==> config.mk <==
export PLATFORM = ihp-sg13g2
export DESIGN_NAME = fpmul_round_pack
export DESIGN_NICKNAME = d
export VERILOG_FILES = /design/src/rtl/fpmul_round_pack_pkg.sv /design/src/rtl/fp_round_incr.sv /design/src/rtl/fpmul_round_pack.sv
export SDC_FILE = /design/constraint.sdc
export NUM_CORES = 1
export LEC_CHECK = 0
export BUFFER_PORTS_ARGS = -buffer_cell sg13g2_buf_2
export CORE_MARGIN = 22
export CORE_UTILIZATION = 58
export CTS_CLUSTER_SIZE = 8
export DETAILED_ROUTE_END_ITERATION = 7
export PLACE_DENSITY = 0.95
export SKIP_LAST_GASP = 1
export SLEW_MARGIN = 20
export SYNTH_ARGS = -nofsm -noshare
export SYNTH_HDL_FRONTEND = slang
export SYNTH_HIERARCHICAL = 1
export SYNTH_SLANG_ARGS = --single-unit
export TNS_END_PERCENT = 5
==> constraint.sdc <==
create_clock -name clk -period 2.3 [get_ports clk]
set_input_delay 0 -clock clk [delete_from_list [all_inputs] [get_ports clk]]
set_output_delay 0 -clock clk [all_outputs]
set_load 0.03 [all_outputs]
==> src/rtl/fpmul_round_pack_pkg.sv <==
// Shared types for the FP multiply writeback stage: rounding modes, fflags
// bit positions, binary32 constants and the pipeline control bundle.
package fpmul_round_pack_pkg;

  localparam int ADDR_WIDTH = 5;

  typedef enum logic [2:0] {
    RM_RNE = 3'b000,
    RM_RTZ = 3'b001,
    RM_RDN = 3'b010,
    RM_RUP = 3'b011,
    RM_RMM = 3'b100,
    RM_DYN = 3'b111
  } rm_e;

  localparam int FFLAG_NX = 0;
  localparam int FFLAG_UF = 1;
  localparam int FFLAG_OF = 2;
  localparam int FFLAG_DZ = 3;
  localparam int FFLAG_NV = 4;

  localparam logic [31:0] FP32_CANON_NAN  = 32'h7FC0_0000;
  localparam logic [31:0] FP32_MAX_FINITE = 32'h7F7F_FFFF;
  localparam logic [31:0] FP32_POS_INF    = 32'h7F80_0000;

  typedef struct packed {
    logic [ADDR_WIDTH-1:0] rd;
    logic                  reg_write;
    logic                  FP_reg_write;
    logic [2:0]            wb_sel;
    logic [31:0]           pc;
  } exe_p_mux_bus_type;

  typedef struct packed {
    logic              valid;
    logic              sign;
    logic [9:0]        exp;
    logic [22:0]       frac;
    logic              is_nan;
    logic              is_inf;
    logic              is_zero;
    logic              nv;
    rm_e               rm;
    logic              inc;
    logic              inexact;
    exe_p_mux_bus_type pipe;
  } stage_a_t;

  typedef struct packed {
    logic              valid;
    logic [31:0]       result;
    logic [4:0]        fflags;
    exe_p_mux_bus_type pipe;
  } stage_b_t;

  // Dynamic mode picks the CSR value; any encoding left unresolved falls back to RNE.
  function automatic rm_e resolve_rm(input logic [2:0] rm, input logic [2:0] frm);
    logic [2:0] r;
    r = (rm == 3'b111) ? frm : rm;
    case (r)
      3'b000:  return RM_RNE;
      3'b001:  return RM_RTZ;
      3'b010:  return RM_RDN;
      3'b011:  return RM_RUP;
      3'b100:  return RM_RMM;
      default: return RM_RNE;
    endcase
  endfunction

endpackage

==> src/rtl/fp_round_incr.sv <==
// Round-increment decision from rounding mode, sign and the LSB/G/R/S bits.
// Shared by the FP packers.
module fp_round_incr
  import fpmul_round_pack_pkg::*;
(
  input  rm_e  rm,
  input  logic sign,
  input  logic lsb,
  input  logic g,
  input  logic r,
  input  logic s,
  output logic inc,
  output logic inexact
);

  always_comb begin
    inexact = g | r | s;
    inc     = 1'b0;
    case (rm)
      RM_RNE:  inc = g & (r | s | lsb);
      RM_RTZ:  inc = 1'b0;
      RM_RDN:  inc = sign & inexact;
      RM_RUP:  inc = ~sign & inexact;
      RM_RMM:  inc = g;
      default: inc = g & (r | s | lsb);
    endcase
  end

endmodule

==> src/rtl/fpmul_round_pack.sv <==
// Final FP multiply stage: stage A latches operands and the round decision,
// stage B applies the increment, resolves overflow/specials and packs binary32.
module fpmul_round_pack
  import fpmul_round_pack_pkg::*;
#(
  parameter int addr_width = 5,
  parameter int num_rds    = 2
) (
  input  logic                  clk,
  input  logic                  rst,
  input  logic                  en,
  input  logic [num_rds-1:0]    clear,
  input  logic                  valid_i,
  input  logic                  sign_i,
  input  logic [9:0]            exp_i,
  input  logic [46:0]           mant_i,
  input  logic                  is_nan_i,
  input  logic                  is_inf_i,
  input  logic                  is_zero_i,
  input  logic                  nv_i,
  input  logic [2:0]            rm_i,
  input  logic [2:0]            frm_i,
  input  exe_p_mux_bus_type     pipe_i,
  output exe_p_mux_bus_type     pipe_o,
  output logic                  valid_o,
  output logic [31:0]           result_o,
  output logic [4:0]            fflags_o,
  output logic [addr_width-1:0] uu_rd [num_rds],
  output logic [num_rds-1:0]    uu_reg_write,
  output logic [num_rds-1:0]    uu_FP_reg_write
);

  stage_a_t stage_a_d, stage_a_q;
  stage_b_t stage_b_d, stage_b_q;

  rm_e  rm_eff;
  logic inc_a;
  logic inexact_a;

  assign rm_eff = resolve_rm(rm_i, frm_i);

  fp_round_incr u_round_incr (
    .rm      (rm_eff),
    .sign    (sign_i),
    .lsb     (mant_i[24]),
    .g       (mant_i[23]),
    .r       (mant_i[22]),
    .s       (|mant_i[21:0]),
    .inc     (inc_a),
    .inexact (inexact_a)
  );

  always_comb begin
    stage_a_d = stage_a_q;
    if (clear[num_rds-1]) begin
      stage_a_d = '0;
    end else if (en) begin
      stage_a_d.valid   = valid_i;
      stage_a_d.sign    = sign_i;
      stage_a_d.exp     = exp_i;
      stage_a_d.frac    = mant_i[46:24];
      stage_a_d.is_nan  = is_nan_i;
      stage_a_d.is_inf  = is_inf_i;
      stage_a_d.is_zero = is_zero_i;
      stage_a_d.nv      = nv_i;
      stage_a_d.rm      = rm_eff;
      stage_a_d.inc     = inc_a;
      stage_a_d.inexact = inexact_a;
      stage_a_d.pipe    = pipe_i;
    end
  end

  logic [31:0] sum;
  logic        ovf;
  logic [31:0] res_num;
  logic [4:0]  flags_num;
  logic [31:0] res_b;
  logic [4:0]  flags_b;

  // The fraction carry ripples into the exponent field, so subnormal->normal
  // and normal->overflow both fall out of one add; bit 31 catches a wrap past 0xFF.
  always_comb begin
    sum       = {1'b0, stage_a_q.exp[7:0], stage_a_q.frac} + {31'b0, stage_a_q.inc};
    ovf       = (!stage_a_q.exp[9] && (stage_a_q.exp >= 10'd255)) || (sum[31:23] >= 9'd255);
    res_num   = {stage_a_q.sign, sum[30:0]};
    flags_num = '0;
    if (ovf) begin
      flags_num[FFLAG_OF] = 1'b1;
      flags_num[FFLAG_NX] = 1'b1;
      case (stage_a_q.rm)
        RM_RTZ:  res_num = {stage_a_q.sign, FP32_MAX_FINITE[30:0]};
        RM_RDN:  res_num = stage_a_q.sign ? {1'b1, FP32_POS_INF[30:0]}
                                          : {1'b0, FP32_MAX_FINITE[30:0]};
        RM_RUP:  res_num = stage_a_q.sign ? {1'b1, FP32_MAX_FINITE[30:0]}
                                          : {1'b0, FP32_POS_INF[30:0]};
        default: res_num = {stage_a_q.sign, FP32_POS_INF[30:0]};
      endcase
    end else begin
      flags_num[FFLAG_NX] = stage_a_q.inexact;
      flags_num[FFLAG_UF] = stage_a_q.inexact && (sum[30:23] == 8'h00);
    end
  end

  always_comb begin
    res_b   = res_num;
    flags_b = flags_num;
    if (stage_a_q.is_nan) begin
      res_b             = FP32_CANON_NAN;
      flags_b           = '0;
      flags_b[FFLAG_NV] = stage_a_q.nv;
    end else if (stage_a_q.is_inf) begin
      res_b   = {stage_a_q.sign, FP32_POS_INF[30:0]};
      flags_b = '0;
    end else if (stage_a_q.is_zero) begin
      res_b   = {stage_a_q.sign, 31'b0};
      flags_b = '0;
    end
  end

  always_comb begin
    stage_b_d = stage_b_q;
    if (clear[0]) begin
      stage_b_d = '0;
    end else if (en) begin
      stage_b_d.valid  = stage_a_q.valid;
      stage_b_d.result = res_b;
      stage_b_d.fflags = flags_b;
      stage_b_d.pipe   = stage_a_q.pipe;
    end
  end

  always_ff @(posedge clk) begin
    if (rst) begin
      stage_a_q <= '0;
      stage_b_q <= '0;
    end else begin
      stage_a_q <= stage_a_d;
      stage_b_q <= stage_b_d;
    end
  end

  assign valid_o  = stage_b_q.valid;
  assign result_o = stage_b_q.result;
  assign fflags_o = stage_b_q.fflags;
  assign pipe_o   = stage_b_q.pipe;

  // Hazard view: uu_rd is indexed A-first, the bit vectors put stage A on the MSB.
  always_comb begin
    for (int i = 0; i < num_rds; i++) begin
      uu_rd[i] = '0;
    end
    uu_reg_write    = '0;
    uu_FP_reg_write = '0;
    uu_rd[0]                 = addr_width'(stage_a_q.pipe.rd);
    uu_rd[num_rds-1]         = addr_width'(stage_b_q.pipe.rd);
    uu_reg_write[num_rds-1]  = stage_a_q.pipe.reg_write;
    uu_reg_write[0]          = stage_b_q.pipe.reg_write;
    uu_FP_reg_write[num_rds-1] = stage_a_q.pipe.FP_reg_write;
    uu_FP_reg_write[0]       = stage_b_q.pipe.FP_reg_write;
  end

endmodule

== After elaboration in Yosys (flattened, before gate mapping) ==
Index checks and enable logic that the tools add are counted.
Storage, ports and cells
  output and inout port bits: 94
  memories kept: 0
  RAM bits: 0
  latch bits: 0
  bits in registers: 166
  bits in read-only memories: 0
  bits of input ports: 116
Cells by class
  mux-type cells: 16
  eq/ne operators: 12
  magnitude comparators: 2
  reductions and logical operators: 8
  add/subtract/negate cells: 1
  div/mod/pow operators: 0
  multipliers: 0
  shift-type cells: 0
  bitwise gates (word level): 8
Operators with widths (number)
  two-way mux 32 bit: 6
  case mux 32 bit (3 select lines): 1
  adder 31 x 1 -> 32 bit: 1
  OR reduction 22 bit: 1
  == test 3 x 2 -> 1 bit, second input constant: 6
  case mux 3 bit (4 select lines): 1
  greater-or-equal comparator 10 x 8 -> 1 bit, second input constant: 1
  == test 3 x 1 -> 1 bit, second input constant: 3
  == test 3 bit, second input constant: 3
  greater-or-equal comparator 9 x 8 -> 1 bit, second input constant: 1
  two-way mux 3 bit: 3
  zero test 8 bit: 1
  two-way mux 5 bit: 1
  OR 1 bit: 4
  case mux 1 bit (4 select lines): 1
  OR reduction 2 bit: 2
  bitwise AND 1 bit: 3
  two-way mux 1 bit: 3
  logical AND 1 bit: 2
  zero test 1 bit: 1
  logical OR 1 bit: 1
  NOT 1 bit: 1

== Longest topological paths before layout ==
Gate-level depths: netlist (run 1).
  word-level depth: 7
  depth in mapped cells: 9

== Modules after synthesis ==
The synthesis (run 1) kept the hierarchy.
Modules (own cells, without submodules)
  fpmul_round_pack: instances 1, area each 14034.3 sq um, cells an instance 858
  fp_round_incr: instances 1, area each 101.6 sq um, cells an instance 9

== Worst setup path before layout (run 1) ==
Ideal clock, no wire load.
  kind: flip-flop to flip-flop
  from: reg stage_a_q[62] (netlist bit)
  to: reg stage_b_q (netlist bit fflags_o[1])
  clock period less this slack: 1394 ps
  arrival time: 1267 ps
  setup time: 127 ps
  path slack: 906 ps
  cell stages (with the launch flop): 8
  cell sequence: dfrbpq_1 > buf_8 > nand4_1 > nor4_2 > nand4_1 > or3_1 > a21o_1 > o21ai_1
On the way
  word-level cells in the longest chain between the ends: 7
  elaborated cells between the ends (all ways): 9
RTL lines
  start, declared: RTL line fpmul_round_pack.sv:33  | stage_a_t stage_a_d, stage_a_q;
  start signal, assigned: RTL line fpmul_round_pack.sv:137  | stage_a_q <= stage_a_d;
  adder 31 x 1 -> 32 bit *: RTL line fpmul_round_pack.sv:83  | sum = {1'b0, stage_a_q.exp[7:0], stage_a_q.frac} + {31'b0, stage_a_q.inc};
  greater-or-equal comparator 9 x 8 -> 1 bit / zero test 8 bit (equally long branches): RTL line fpmul_round_pack.sv:84, fpmul_round_pack.sv:100
  logical OR 1 bit / logical AND 1 bit (equally long branches): RTL line fpmul_round_pack.sv:84, fpmul_round_pack.sv:100
  two-way mux 1 bit *: RTL line fpmul_round_pack.sv:87  | if (ovf) begin
  two-way mux 3 bit *: RTL line fpmul_round_pack.sv:114  | end else if (stage_a_q.is_zero) begin
  two-way mux 3 bit *: RTL line fpmul_round_pack.sv:111  | end else if (stage_a_q.is_inf) begin
  two-way mux 5 bit *: RTL line fpmul_round_pack.sv:107  | if (stage_a_q.is_nan) begin
  end signal, assigned: RTL line fpmul_round_pack.sv:138  | stage_b_q <= stage_b_d;
  end, declared: RTL line fpmul_round_pack.sv:34  | stage_b_t stage_b_d, stage_b_q;
Mark *: on every way between the ends. The rest lies on a longest branch, timed or not.
A chain may end at the register's enable or synchronous reset.

== Final worst setup path (run 1) ==
  from: reg stage_a_q[51] (netlist bit)
  to: reg stage_b_q (netlist bit result_o[14])
On the way
  word-level cells in the longest chain between the ends: 7
RTL lines
  adder 31 x 1 -> 32 bit *: RTL line fpmul_round_pack.sv:83
  greater-or-equal comparator 9 x 8 -> 1 bit: RTL line fpmul_round_pack.sv:84  | ovf = (!stage_a_q.exp[9] && (stage_a_q.exp >= 10'd255)) || (sum[31:23] >= 9'd255);
  logical OR 1 bit: RTL line fpmul_round_pack.sv:84
  two-way mux 32 bit *: RTL line fpmul_round_pack.sv:87
  two-way mux 32 bit *: RTL line fpmul_round_pack.sv:114
  two-way mux 32 bit *: RTL line fpmul_round_pack.sv:111
  two-way mux 32 bit *: RTL line fpmul_round_pack.sv:107
Marks and branches as above.

==> results of run 1 <==
registers in the layout, summed over array words and instances (netlist names):
register and cells:
result_o 32, uu_rd 5, uu_FP_reg_write 1, fflags_o 4
valid_o 1, stage_a_q 79, pipe_o 42, uu_reg_write 1
through the flow:
| step | instances | util [%] |
|---|---|---|
| final | 1387 | 83.7 |
| after global routing | 1387 | 83.7 |
| after floorplan | 1031 | - |
| after global placement | 1237 | 70.8 |
| after CTS | 1387 | 83.7 |
| after detailed placement | 1237 | 70.8 |
final timing paths:
path | to | startpoint | slack [ns]
max | result_o[14] | stage_a_q[51] | 0.38
min | stage_a_q[43] | mant_i[22] | 0.02
max reg2reg | result_o[14] | stage_a_q[51] | 0.38
min reg2reg | fflags_o[1] | fflags_o[1] | 0.30
final cells by class:
type / count / area [µm²] / share of cell area [%]
clock inverters: 5 / 27.2 / 0.135
flip-flops and latches: 165 / 8080 / 40.0
clock buffers: 49 / 1500 / 7.44
inverters: 18 / 98.0 / 0.484
repair buffers: 380 / 4010 / 19.8
multi-input cells: 604 / 5300 / 26.2
tie cells: 166 / 1200 / 5.96
layout by cell type (no fill, tap or decap), drive strengths merged:
| cell type | instances |
|---|---|
| buf | 333 |
| nand2 | 273 |
| dfrbpq | 165 |
| tiehi | 165 |
| a21oi | 160 |
| dlygate4sd3 | 96 |
| o21ai | 32 |
| inv | 23 |
| nor2 | 22 |
| xor2 | 19 |
| nand4 | 13 |
| nand3 | 12 |
| xnor2 | 12 |
| and2 | 8 |
| nor2b | 7 |
| a221oi | 7 |
| nand3b | 5 |
| nor3 | 5 |
| nor4 | 5 |
| or2 | 4 |
| or3 | 4 |
| nand2b | 3 |
| a22oi | 3 |
| mux2 | 3 |
| or4 | 2 |
| a21o | 2 |
| and4 | 2 |
| and3 | 1 |
| tielo | 1 |
where the power goes:
group / switching, mW / internal [mW] / total, mW
combinational: 0.254 / 0.205 / 0.459
sequential: 0.0326 / 3.96 / 3.99
clock: 0.990 / 2.07 / 3.06
total: 1.28 / 6.23 / 7.51
metal layers:
| metal | vias up | wire length [µm] |
|---|---|---|
| Metal1 | 3876 | - |
| Metal2 | 3940 | 21900 |
| Metal5 | - | 16 |
| Metal3 | 644 | 16400 |
| Metal4 | 2 | 4450 |
worst max-delay path, cell delays in order (launching register included):
cell	delay (ns)
dfrbpq_1	0.23
nand4_1	0.12
buf_1	0.14
nor3_1	0.38
nand4_1	0.30
a21oi_2	0.18
buf_1	0.16
buf_1	0.18
a21oi_1	0.06
o21ai_1	0.05
timing repair:
action                                  CTS  global route
hold endpoints to repair                 94             0
endpoints found under the setup margin    0             0
hold buffers                             96             0
setup buffers                             0             0
cells by family (layout without fill, tap and decap cells):
family | count (synthesis) | after routing
and+or+nand+nor | 366 | 366
DFF | 165 | 165
AOI/OAI and AO/OA | 204 | 204
other | 2 | 166
buffers and inverters | 96 | 452
xor gates and xnor gates | 31 | 31
muxes | 3 | 3
synth_stat cells:
cell      number  share of area, %
a21o_1         2              0.18
a21oi_1      159                10
a21oi_2        1              0.10
a221oi_1       7              0.72
a22oi_1        3              0.23
and2_1         8              0.51
and3_2         1             0.090
and4_1         2              0.21
buf_1         69               3.5
buf_2          4              0.26
buf_4          2              0.21
buf_8          3              0.50
dfrbpq_1     165                57
inv_1         18              0.69
mux2_1         3              0.39
nand2_1      273                14
nand2b_1       3              0.19
nand3_1       12              0.77
nand3b_1       5              0.45
nand4_1       13               1.0
nor2_1        21               1.1
nor2_2         1             0.077
nor2b_1        7              0.45
nor3_1         5              0.32
nor4_1         4              0.31
nor4_2         1              0.15
o21ai_1       32               2.1
or2_1          4              0.26
or3_1          3              0.27
or3_2          1              0.10
or4_1          2              0.21
tiehi          1             0.051
tielo          1             0.051
xnor2_1       12               1.2
xor2_1        19               2.0
==> summary.md, run 1 <==
| Metric | Value |
|---|---|
| Post-DP HPWL | 25800 µm |
| RSZ-0062 raised after global routing | false |
| Critical path capture point type | flop |
| CTS Buffer Depth | 3 |
| WP data required | 2.54 ns |
| Ant. Diodes | 0 |
| Metal2 Track Usage GR | 38.7% |
| GP Congestion | 0.588 |
| Yosys Warn Count | 4 |
| Syn-to-layout area delta | 43.1% |
| Worst path arrival time | 2.16 ns |
| Root Buffer | buf_8 |
| GR peak layer | Metal2 |
| Global Route Usage Sum | 14.2% |
| Pwr dens | 371 mW/mm² |
| Part of the cycle the worst path needs | 83.3% |
| Antenna violations before repair | 0 |
| Slew Limit Fails | 0 |
| Layout fillers | 745 |
| Row cnt | 41 |
| Final Hold Fails | 0 |
| Setup-failing EPs final | 0 |
| Slew Limit Headroom | 82.9% |
| Die span in x | 200 µm |
| Setup TNS | 0 ns |
| Share of cells above drive strength 1 | 18.9% |
| Placed cell area | 0.0171 mm² |
| Die Y | 200 µm |
| Vias per cell | 6.10 |
| Global-route wire length before repair | 63000 µm |
| Simple-gate share of the synthesized area | 20.5% |
| CTS Buf Count | 49 |
| WHS | 0.0243 ns |
| CTS tree | done |
| Critical path fanouts, max | 8 |
| Post-CTS sizing | 0 |
| Metal3 usage | 18.5% |
| MaxCap Viol Count | 0 |
| Post-Route WL | 42800 µm |
| Post-synthesis mux area share | 0.385% |
| Netlist cell types | 35 |
| Worst hold path type | in2reg |
| Tap cells | 0 |
| Core Footprint | 0.0242 mm² |
| Crit start category | flop |
| XOR/XNOR share of the synthesized area | 3.18% |
| Register area share after synthesis | 57.2% |
| Clock latency on the worst-skew pair | 0.37 ns |
| Fmax | 522 MHz |
| Fin nets | 1500 |
| Clock-pin slew on the worst setup and hold paths | 0.03 ns |
| Post-Syn Area | 0.0141 mm² |
| Routed Antenna Nets | 0 |
| Worst VDD drop | 5.28 mV |
| I/O pins | 210 |
| Setup slack at placement | 0.445 ns |
| Routing usage on Metal4 | 2.45% |
| Max-fanout violation count | 1 |
| Htree depth | 5 |
| Yosys reg bits | 165 |
| Fin area | 0.0202 mm² |
| Largest net degree at the start of global routing | 17 |
| Number of global-route vias before repair | 8240 |
| DR vias | 8462 |
| Worst Max-Slew Pin Slew | 0.428 ns |
| Failing checks | max-fanout violations |
| Final Skew | 0.00641 ns |
| Tot Pwr | 7.51 mW |
| Leak | 434 nW |
| Die area | 0.0400 mm² |
| Largest family of logic cells by synthesized area | simple AND/OR/NAND/NOR gates |
| Outcome | complete, but fails checks |
| Hold Path Depth | 5 |
| Compound-Gate Fraction of Synth Area | 13.5% |
| Num Clock Sinks | 165 |
| GRT overflow | 0 |
| Crit Path Class | reg2reg |
| Mapped Cells | 867 |
| Initial DRC count | 773 |
| Routed WL per cell | 30.8 µm |
| DRC viols | 0 |
| Tmin final | 1.92 ns |
| Drt first pass iters | 5 |
| FF-to-FF path depth | 9 |
| Starting Density | 58.5% |
| Final WS setup | 0.384 ns |
| Port Buf Inserts | 208 |
| Syn_area_per_cell | 16.3 µm² |
Power figures use the tool's default switching activity.
==> run 2, diff against run 1 <==
--- a/config.mk
+++ b/config.mk
@@ -7,10 +7,10 @@
 export LEC_CHECK = 0
 export BUFFER_PORTS_ARGS = -buffer_cell sg13g2_buf_2
 export CORE_MARGIN = 22
-export CORE_UTILIZATION = 58
+export CORE_UTILIZATION = 54
 export CTS_CLUSTER_SIZE = 8
 export DETAILED_ROUTE_END_ITERATION = 7
-export PLACE_DENSITY = 0.95
+export PLACE_DENSITY = 0.9
 export SKIP_LAST_GASP = 1
 export SLEW_MARGIN = 20
 export SYNTH_ARGS = -nofsm -noshare
==> constraint.sdc (replaced) <==
create_clock -name clk -period 1.95 [get_ports clk]
set_input_delay 0 -clock clk [delete_from_list [all_inputs] [get_ports clk]]
set_output_delay 0 -clock clk [all_outputs]
set_load 0.03 [all_outputs]
==> summary.md, run 2 (synthesized netlist as in run 1, its figures left out) <==
| Metric | Value |
|---|---|
| Row cnt | 42 |
| CTS Buffer Depth | 3 |
| Routed WL per cell | 28.3 µm |
| Post-Route WL | 39300 µm |
| DR vias | 8006 |
| Critical path fanouts, max | 8 |
| Slew Limit Headroom | 86.1% |
| Flip-flop and latch area | 0.00808 mm² |
| Final WS setup | 0.169 ns |
| Util after Layout | 78.9% |
| Placed cell area | 0.0171 mm² |
| Final Hold Fails | 0 |
| Root Buffer | buf_8 |
| Fin nets | 1500 |
| Crit Path Class | reg2reg |
| Share of cells above drive strength 1 | 18.9% |
| Die span in x | 206 µm |
| Antenna violations before repair | 0 |
| CTS Buf Count | 49 |
| Starting Density | 55.2% |
| Ant. Diodes | 0 |
| Largest reg by FF count | stage_a_q |
| Global-route wire length before repair | 59100 µm |
| Routed Antenna Nets | 0 |
| GRT overflow | 0 |
| Most frequent cells in the layout | nand2_1 (273), buf_2 (208), dfrbpq_1 (165), tiehi (165), a21oi_1 (159) |
| Area occupied by multi-input gates | 0.00530 mm² |
| Drt first pass iters | 5 |
| GR peak layer | Metal2 |
| Crit start category | flop |
| Pwr dens | 437 mW/mm² |
| Number of global-route vias before repair | 8017 |
| Setup-failing EPs final | 0 |
| Post-CTS sizing | 0 |
| Metal2 Track Usage GR | 33.8% |
| Setup Fix Bufs, Post-CTS | 0 |
| Critical path capture point type | flop |
| Final Skew | 0.00962 ns |
| Routing usage on Metal4 | 1.09% |
| Worst VDD drop | 5.66 mV |
| Part of the cycle the worst path needs | 91.3% |
| GP Congestion | 0.577 |
| Fin area | 0.0202 mm² |
| Worst Max-Slew Pin Slew | 0.349 ns |
| Tap cells | 0 |
| Fmax | 561 MHz |
| Worst path arrival time | 2.02 ns |
| Setup TNS | 0 ns |
| Largest net degree at the start of global routing | 17 |
| Post-DP HPWL | 25900 µm |
| Global Route Usage Sum | 12.4% |
| Initial DRC count | 674 |
| Layout fillers | 941 |
| Outcome | complete, but fails checks |
| Syn-to-layout area delta | 43.0% |
| Clock-pin slew on the worst setup and hold paths | 0.03 ns |
| Max FFs per register | 79 |
| RSZ-0062 raised after global routing | false |
| Clock latency on the worst-skew pair | 0.37 ns |
| CTS tree | done |
| Slew Limit Fails | 0 |
| Port Buf Inserts | 208 |
| Leak | 509 nW |
| Htree depth | 5 |
| I/O pins | 210 |
| WP data required | 2.19 ns |
| Max-fanout violation count | 1 |
| Failing checks | max-fanout violations |
| Core Footprint | 0.0256 mm² |
| Metal3 usage | 16.7% |
| Commonest non-fill, non-tap cell in the layout | nand2_1 |
| Setup slack at placement | 0.284 ns |
| DRC viols | 0 |
| Hold-fix buffers, CTS | 94 |
| Vias per cell | 5.77 |
| Die Y | 206 µm |
| Die area | 0.0424 mm² |
| Worst hold path type | in2reg |
| MaxCap Viol Count | 0 |
| Num Clock Sinks | 165 |
| WHS | 0.0384 ns |
| Tmin final | 1.78 ns |
==> run 2: cell types whose count changed in the layout (fill, tap and decap cells not counted) <==
cell and delta:
buf_1 +2, dlygate4sd3_1 -2
==> run 2: worst max-delay path, cell delays in order, from the launching register on <==
cell	delay (ns)
dfrbpq_1	0.25
nand4_1	0.25
nor4_2	0.33
nand4_1	0.28
nand3_1	0.23
buf_1	0.21
o21ai_1	0.10
==> run 2: per-layer routing <==
metal	wire length [µm]	vias to the layer above
Metal4	2710	5
Metal2	21200	3724
Metal1	-	3877
Metal3	15300	400
Metal5	17	-
==> run 2: stage by stage <==
step | power (mW) | instances
final | 8.83 | 1387
after global routing | 9.04 | 1387
after CTS | 8.78 | 1387
after detailed placement | 5.12 | 1239
after global placement | 5.10 | 1239
after floorplan | 4.95 | 1031
==> run 2: path summary, 6_finish.rpt <==
| path | depth (start not counted) | endpoint | startpoint | slack, ns |
|---|---|---|---|---|
| setup / recovery | 6 | result_o[7] | stage_a_q[62] | 0.17 |
| hold / removal | 5 | stage_a_q[43] | mant_i[22] | 0.04 |
| hold reg to reg | 2 | pipe_o[1] | stage_a_q[1] | 0.30 |
| setup reg to reg | 6 | result_o[7] | stage_a_q[62] | 0.17 |
==> run 2: final cells by class <==
cell class                      count  share of cell area, %
Multi-Input combinational cell    604                   26.2
Clock inverter                      5                  0.135
Inverter                           18                  0.485
Tie cell                          166                   5.96
Timing Repair Buffer              380                   19.7
Sequential cell                   165                   40.0
Clock buffer                       49                   7.44
==> run 2: power by group <==
part / internal, mW / switching, mW / total (mW)
sequential: 4.67 / 0.0380 / 4.71
combinational: 0.240 / 0.285 / 0.526
clock: 2.44 / 1.16 / 3.60
total: 7.35 / 1.48 / 8.83
==> run 3, diff against run 2 <==
--- a/config.mk
+++ b/config.mk
@@ -7,10 +7,10 @@
 export LEC_CHECK = 0
 export BUFFER_PORTS_ARGS = -buffer_cell sg13g2_buf_2
 export CORE_MARGIN = 22
-export CORE_UTILIZATION = 54
+export CORE_UTILIZATION = 40
 export CTS_CLUSTER_SIZE = 8
 export DETAILED_ROUTE_END_ITERATION = 7
-export PLACE_DENSITY = 0.9
+export PLACE_DENSITY = 0.71
 export SKIP_LAST_GASP = 1
 export SLEW_MARGIN = 20
 export SYNTH_ARGS = -nofsm -noshare
==> constraint.sdc (replaced) <==
create_clock -name clk -period 2.3 [get_ports clk]
set_input_delay 0 -clock clk [delete_from_list [all_inputs] [get_ports clk]]
set_output_delay 0 -clock clk [all_outputs]
set_load 0.03 [all_outputs]
==> summary.md, run 3 (synthesized netlist as in run 1, its figures left out) <==
| Metric | Value |
|---|---|
| Outcome | complete, but fails checks |
| Failing checks | max-fanout violations |
| Critical path fanouts, max | 8 |
| Core Footprint | 0.0348 mm² |
| Crit start category | flop |
| Fmax | 529 MHz |
| Routed Antenna Nets | 0 |
| Antenna violations before repair | 0 |
| Ant. Diodes | 0 |
| Layout fillers | 1850 |
| Worst hold path type | in2reg |
| Global Route Usage Sum | 8.60% |
| RSZ-0062 raised after global routing | false |
| R2R Setup Slk | 0.41 ns |
| Syn-to-layout area delta | 43.2% |
| Routed WL per cell | 25.1 µm |
| Clock-pin slew on the worst setup and hold paths | 0.03 ns |
| Initial DRC count | 411 |
| Setup Fix Bufs, Post-CTS | 0 |
| DR vias | 7281 |
| Most frequent CP cell | buf_1 |
| Worst Max-Slew Pin Slew | 0.397 ns |
| Die span in x | 232 µm |
| Worst path arrival time | 2.12 ns |
| Tap cells | 0 |
| Fin nets | 1500 |
| Switching pwr | 1.24 mW |
| MaxCap Viol Count | 0 |
| Critical Path Slowest Stage Cell | nor3_1 |
| Num Clock Sinks | 165 |
| Max FFs per register | 79 |
| Commonest non-fill, non-tap cell in the layout | nand2_1 |
| Setup slack at placement | 0.455 ns |
| CTS tree | done |
| P_int | 6.23 mW |
| GRT overflow | 0 |
| Largest reg by FF count | stage_a_q |
| Post-DP HPWL | 26500 µm |
| Post-CTS sizing | 0 |
| Die Y | 232 µm |
| Share of cells above drive strength 1 | 18.9% |
| Htree depth | 5 |
| Largest net degree at the start of global routing | 17 |
| Worst VDD drop | 3.87 mV |
| Row cnt | 49 |
| Combinational Power Share | 5.8% |
| WP data required | 2.53 ns |
| WL Metal4 | 758 µm |
| Drt first pass iters | 4 |
| CTS Buffer Depth | 3 |
| Post-Route WL | 34800 µm |
| CTS Buf Count | 49 |
| Die area | 0.0538 mm² |
| FF-to-FF End | result_o[10] |
| FF-to-FF path depth | 9 |
| Final WS setup | 0.410 ns |
| Crit Path Class | reg2reg |
| Area occupied by multi-input gates | 0.00530 mm² |
| Clock power share | 40.9% |
| Starting Density | 40.7% |
| Final Skew | 0.0149 ns |
| Setup-failing EPs final | 0 |
| Metal2 wire length | 19400 µm |
| Switching Fraction | 16.5% |
| Worst setup path endpoint | result_o[10] |
| Port Buf Inserts | 208 |
| I/O pins | 210 |
| CP Launch Point | stage_a_q[51] |
| Global-route wire length before repair | 53600 µm |
| Number of global-route vias before repair | 7631 |
| CP Cell Sequence | nand4_1 -> buf_1 -> nor3_1 -> nand4_1 -> a21oi_2 -> buf_1 -> buf_1 -> a21oi_1 -> o21ai_1 |
| Slew Limit Fails | 0 |
| Max-fanout violation count | 1 |
| Most frequent cells in the layout | nand2_1 (273), buf_2 (208), dfrbpq_1 (165), tiehi (165), a21oi_1 (159) |
| Root Buffer | buf_8 |
| Clock latency on the worst-skew pair | 0.37 ns |
| DRC viols | 0 |
| Final Hold Fails | 0 |
| Critical path capture point type | flop |
| Pwr dens | 369 mW/mm² |
| Flip-flop and latch area | 0.00808 mm² |
| Setup TNS | 0 ns |
| Worst path max stage delay | 0.35 ns |
| Slew Limit Headroom | 84.2% |
| Tmin final | 1.89 ns |
| Metal3 Wirelength | 14700 µm |
| Part of the cycle the worst path needs | 82.2% |
| Flop pwr share | 53.4% |
| Worst flop-to-flop path startpoint | stage_a_q[51] |
| Vias per cell | 5.25 |
| GP Congestion | 0.577 |
| Leak | 1040 nW |
-- run 3: worst min-delay path by stage --
| stage | startpoint | to | slack [ns] | depth (start not counted) |
|---|---|---|---|---|
| finish | frm_i[1] | stage_a_q[45] | 0.05 | 5 |
| global route | frm_i[2] | stage_a_q[46] | 0.07 | 6 |
| CTS | frm_i[1] | stage_a_q[45] | 0.04 | 5 |
| detailed placement | pipe_i[27] | stage_a_q[27] | 0.18 | 3 |
| global placement | pipe_i[34] | stage_a_q[34] | 0.18 | 3 |
| floorplan | pipe_i[0] | stage_a_q[0] | 0.11 | 2 |
-- run 3: power groups by stage --
| stage | clock network, mW | registers, mW | logic, mW |
|---|---|---|---|
| floorplan | 0 | 4.03 | 0.169 |
| global placement | 0 | 4.02 | 0.316 |
| detailed placement | 0 | 4.02 | 0.320 |
| CTS | 3.08 | 3.99 | 0.421 |
| global route | 3.20 | 3.99 | 0.474 |
| finish | 3.05 | 3.99 | 0.430 |
-- run 3: repair_timing --
| item | in CTS | in global routing |
|---|---|---|
| endpoints found under the setup margin | 0 | 0 |
| hold buffers | 97 | 0 |
| hold endpoints to repair | 90 | 0 |
-- run 3: area by class of cell --
class,instances,share of cell area (%)
Sequential cell,165,39.9
Multi-Input combinational cell,604,26.2
Timing Repair Buffer,380,19.8
Clock buffer,49,7.43
Tie cell,166,5.95
Inverter,18,0.484
Clock inverter,5,0.134
-- run 3: layer usage --
layer   vias up  track usage [%]  part of all wire [%]
Metal1     3857                -                     -
Metal2     3292             22.3                    56
Metal3      132             13.1                    42
Metal4        0           0.0730                   2.2
Metal5        -                0                     0
-- run 3: critical path, delay by kind of cell, from the launching register on --
family                 cells  cell delay, ns
AO/OA/AOI/OAI              3            0.27
buffers and inverters      3            0.50
flip-flops                 1            0.22
AND/OR/NAND/NOR            3            0.77
-- run 3: stage by stage --
stage | power (mW) | hold slack, ns | instance area [µm²] | cells | utilization [%]
final | 7.47 | 0.0523 | 20200 | 1387 | 58.2
after global routing | 7.67 | 0.0684 | 20200 | 1387 | 58.2
after CTS | 7.49 | 0.0424 | 20200 | 1387 | 58.2
after detailed placement | 4.34 | 0.179 | 17100 | 1236 | 49.3
after global placement | 4.33 | 0.175 | 17100 | 1236 | 49.3
after floorplan | 4.19 | 0.110 | 15300 | 1031 | -
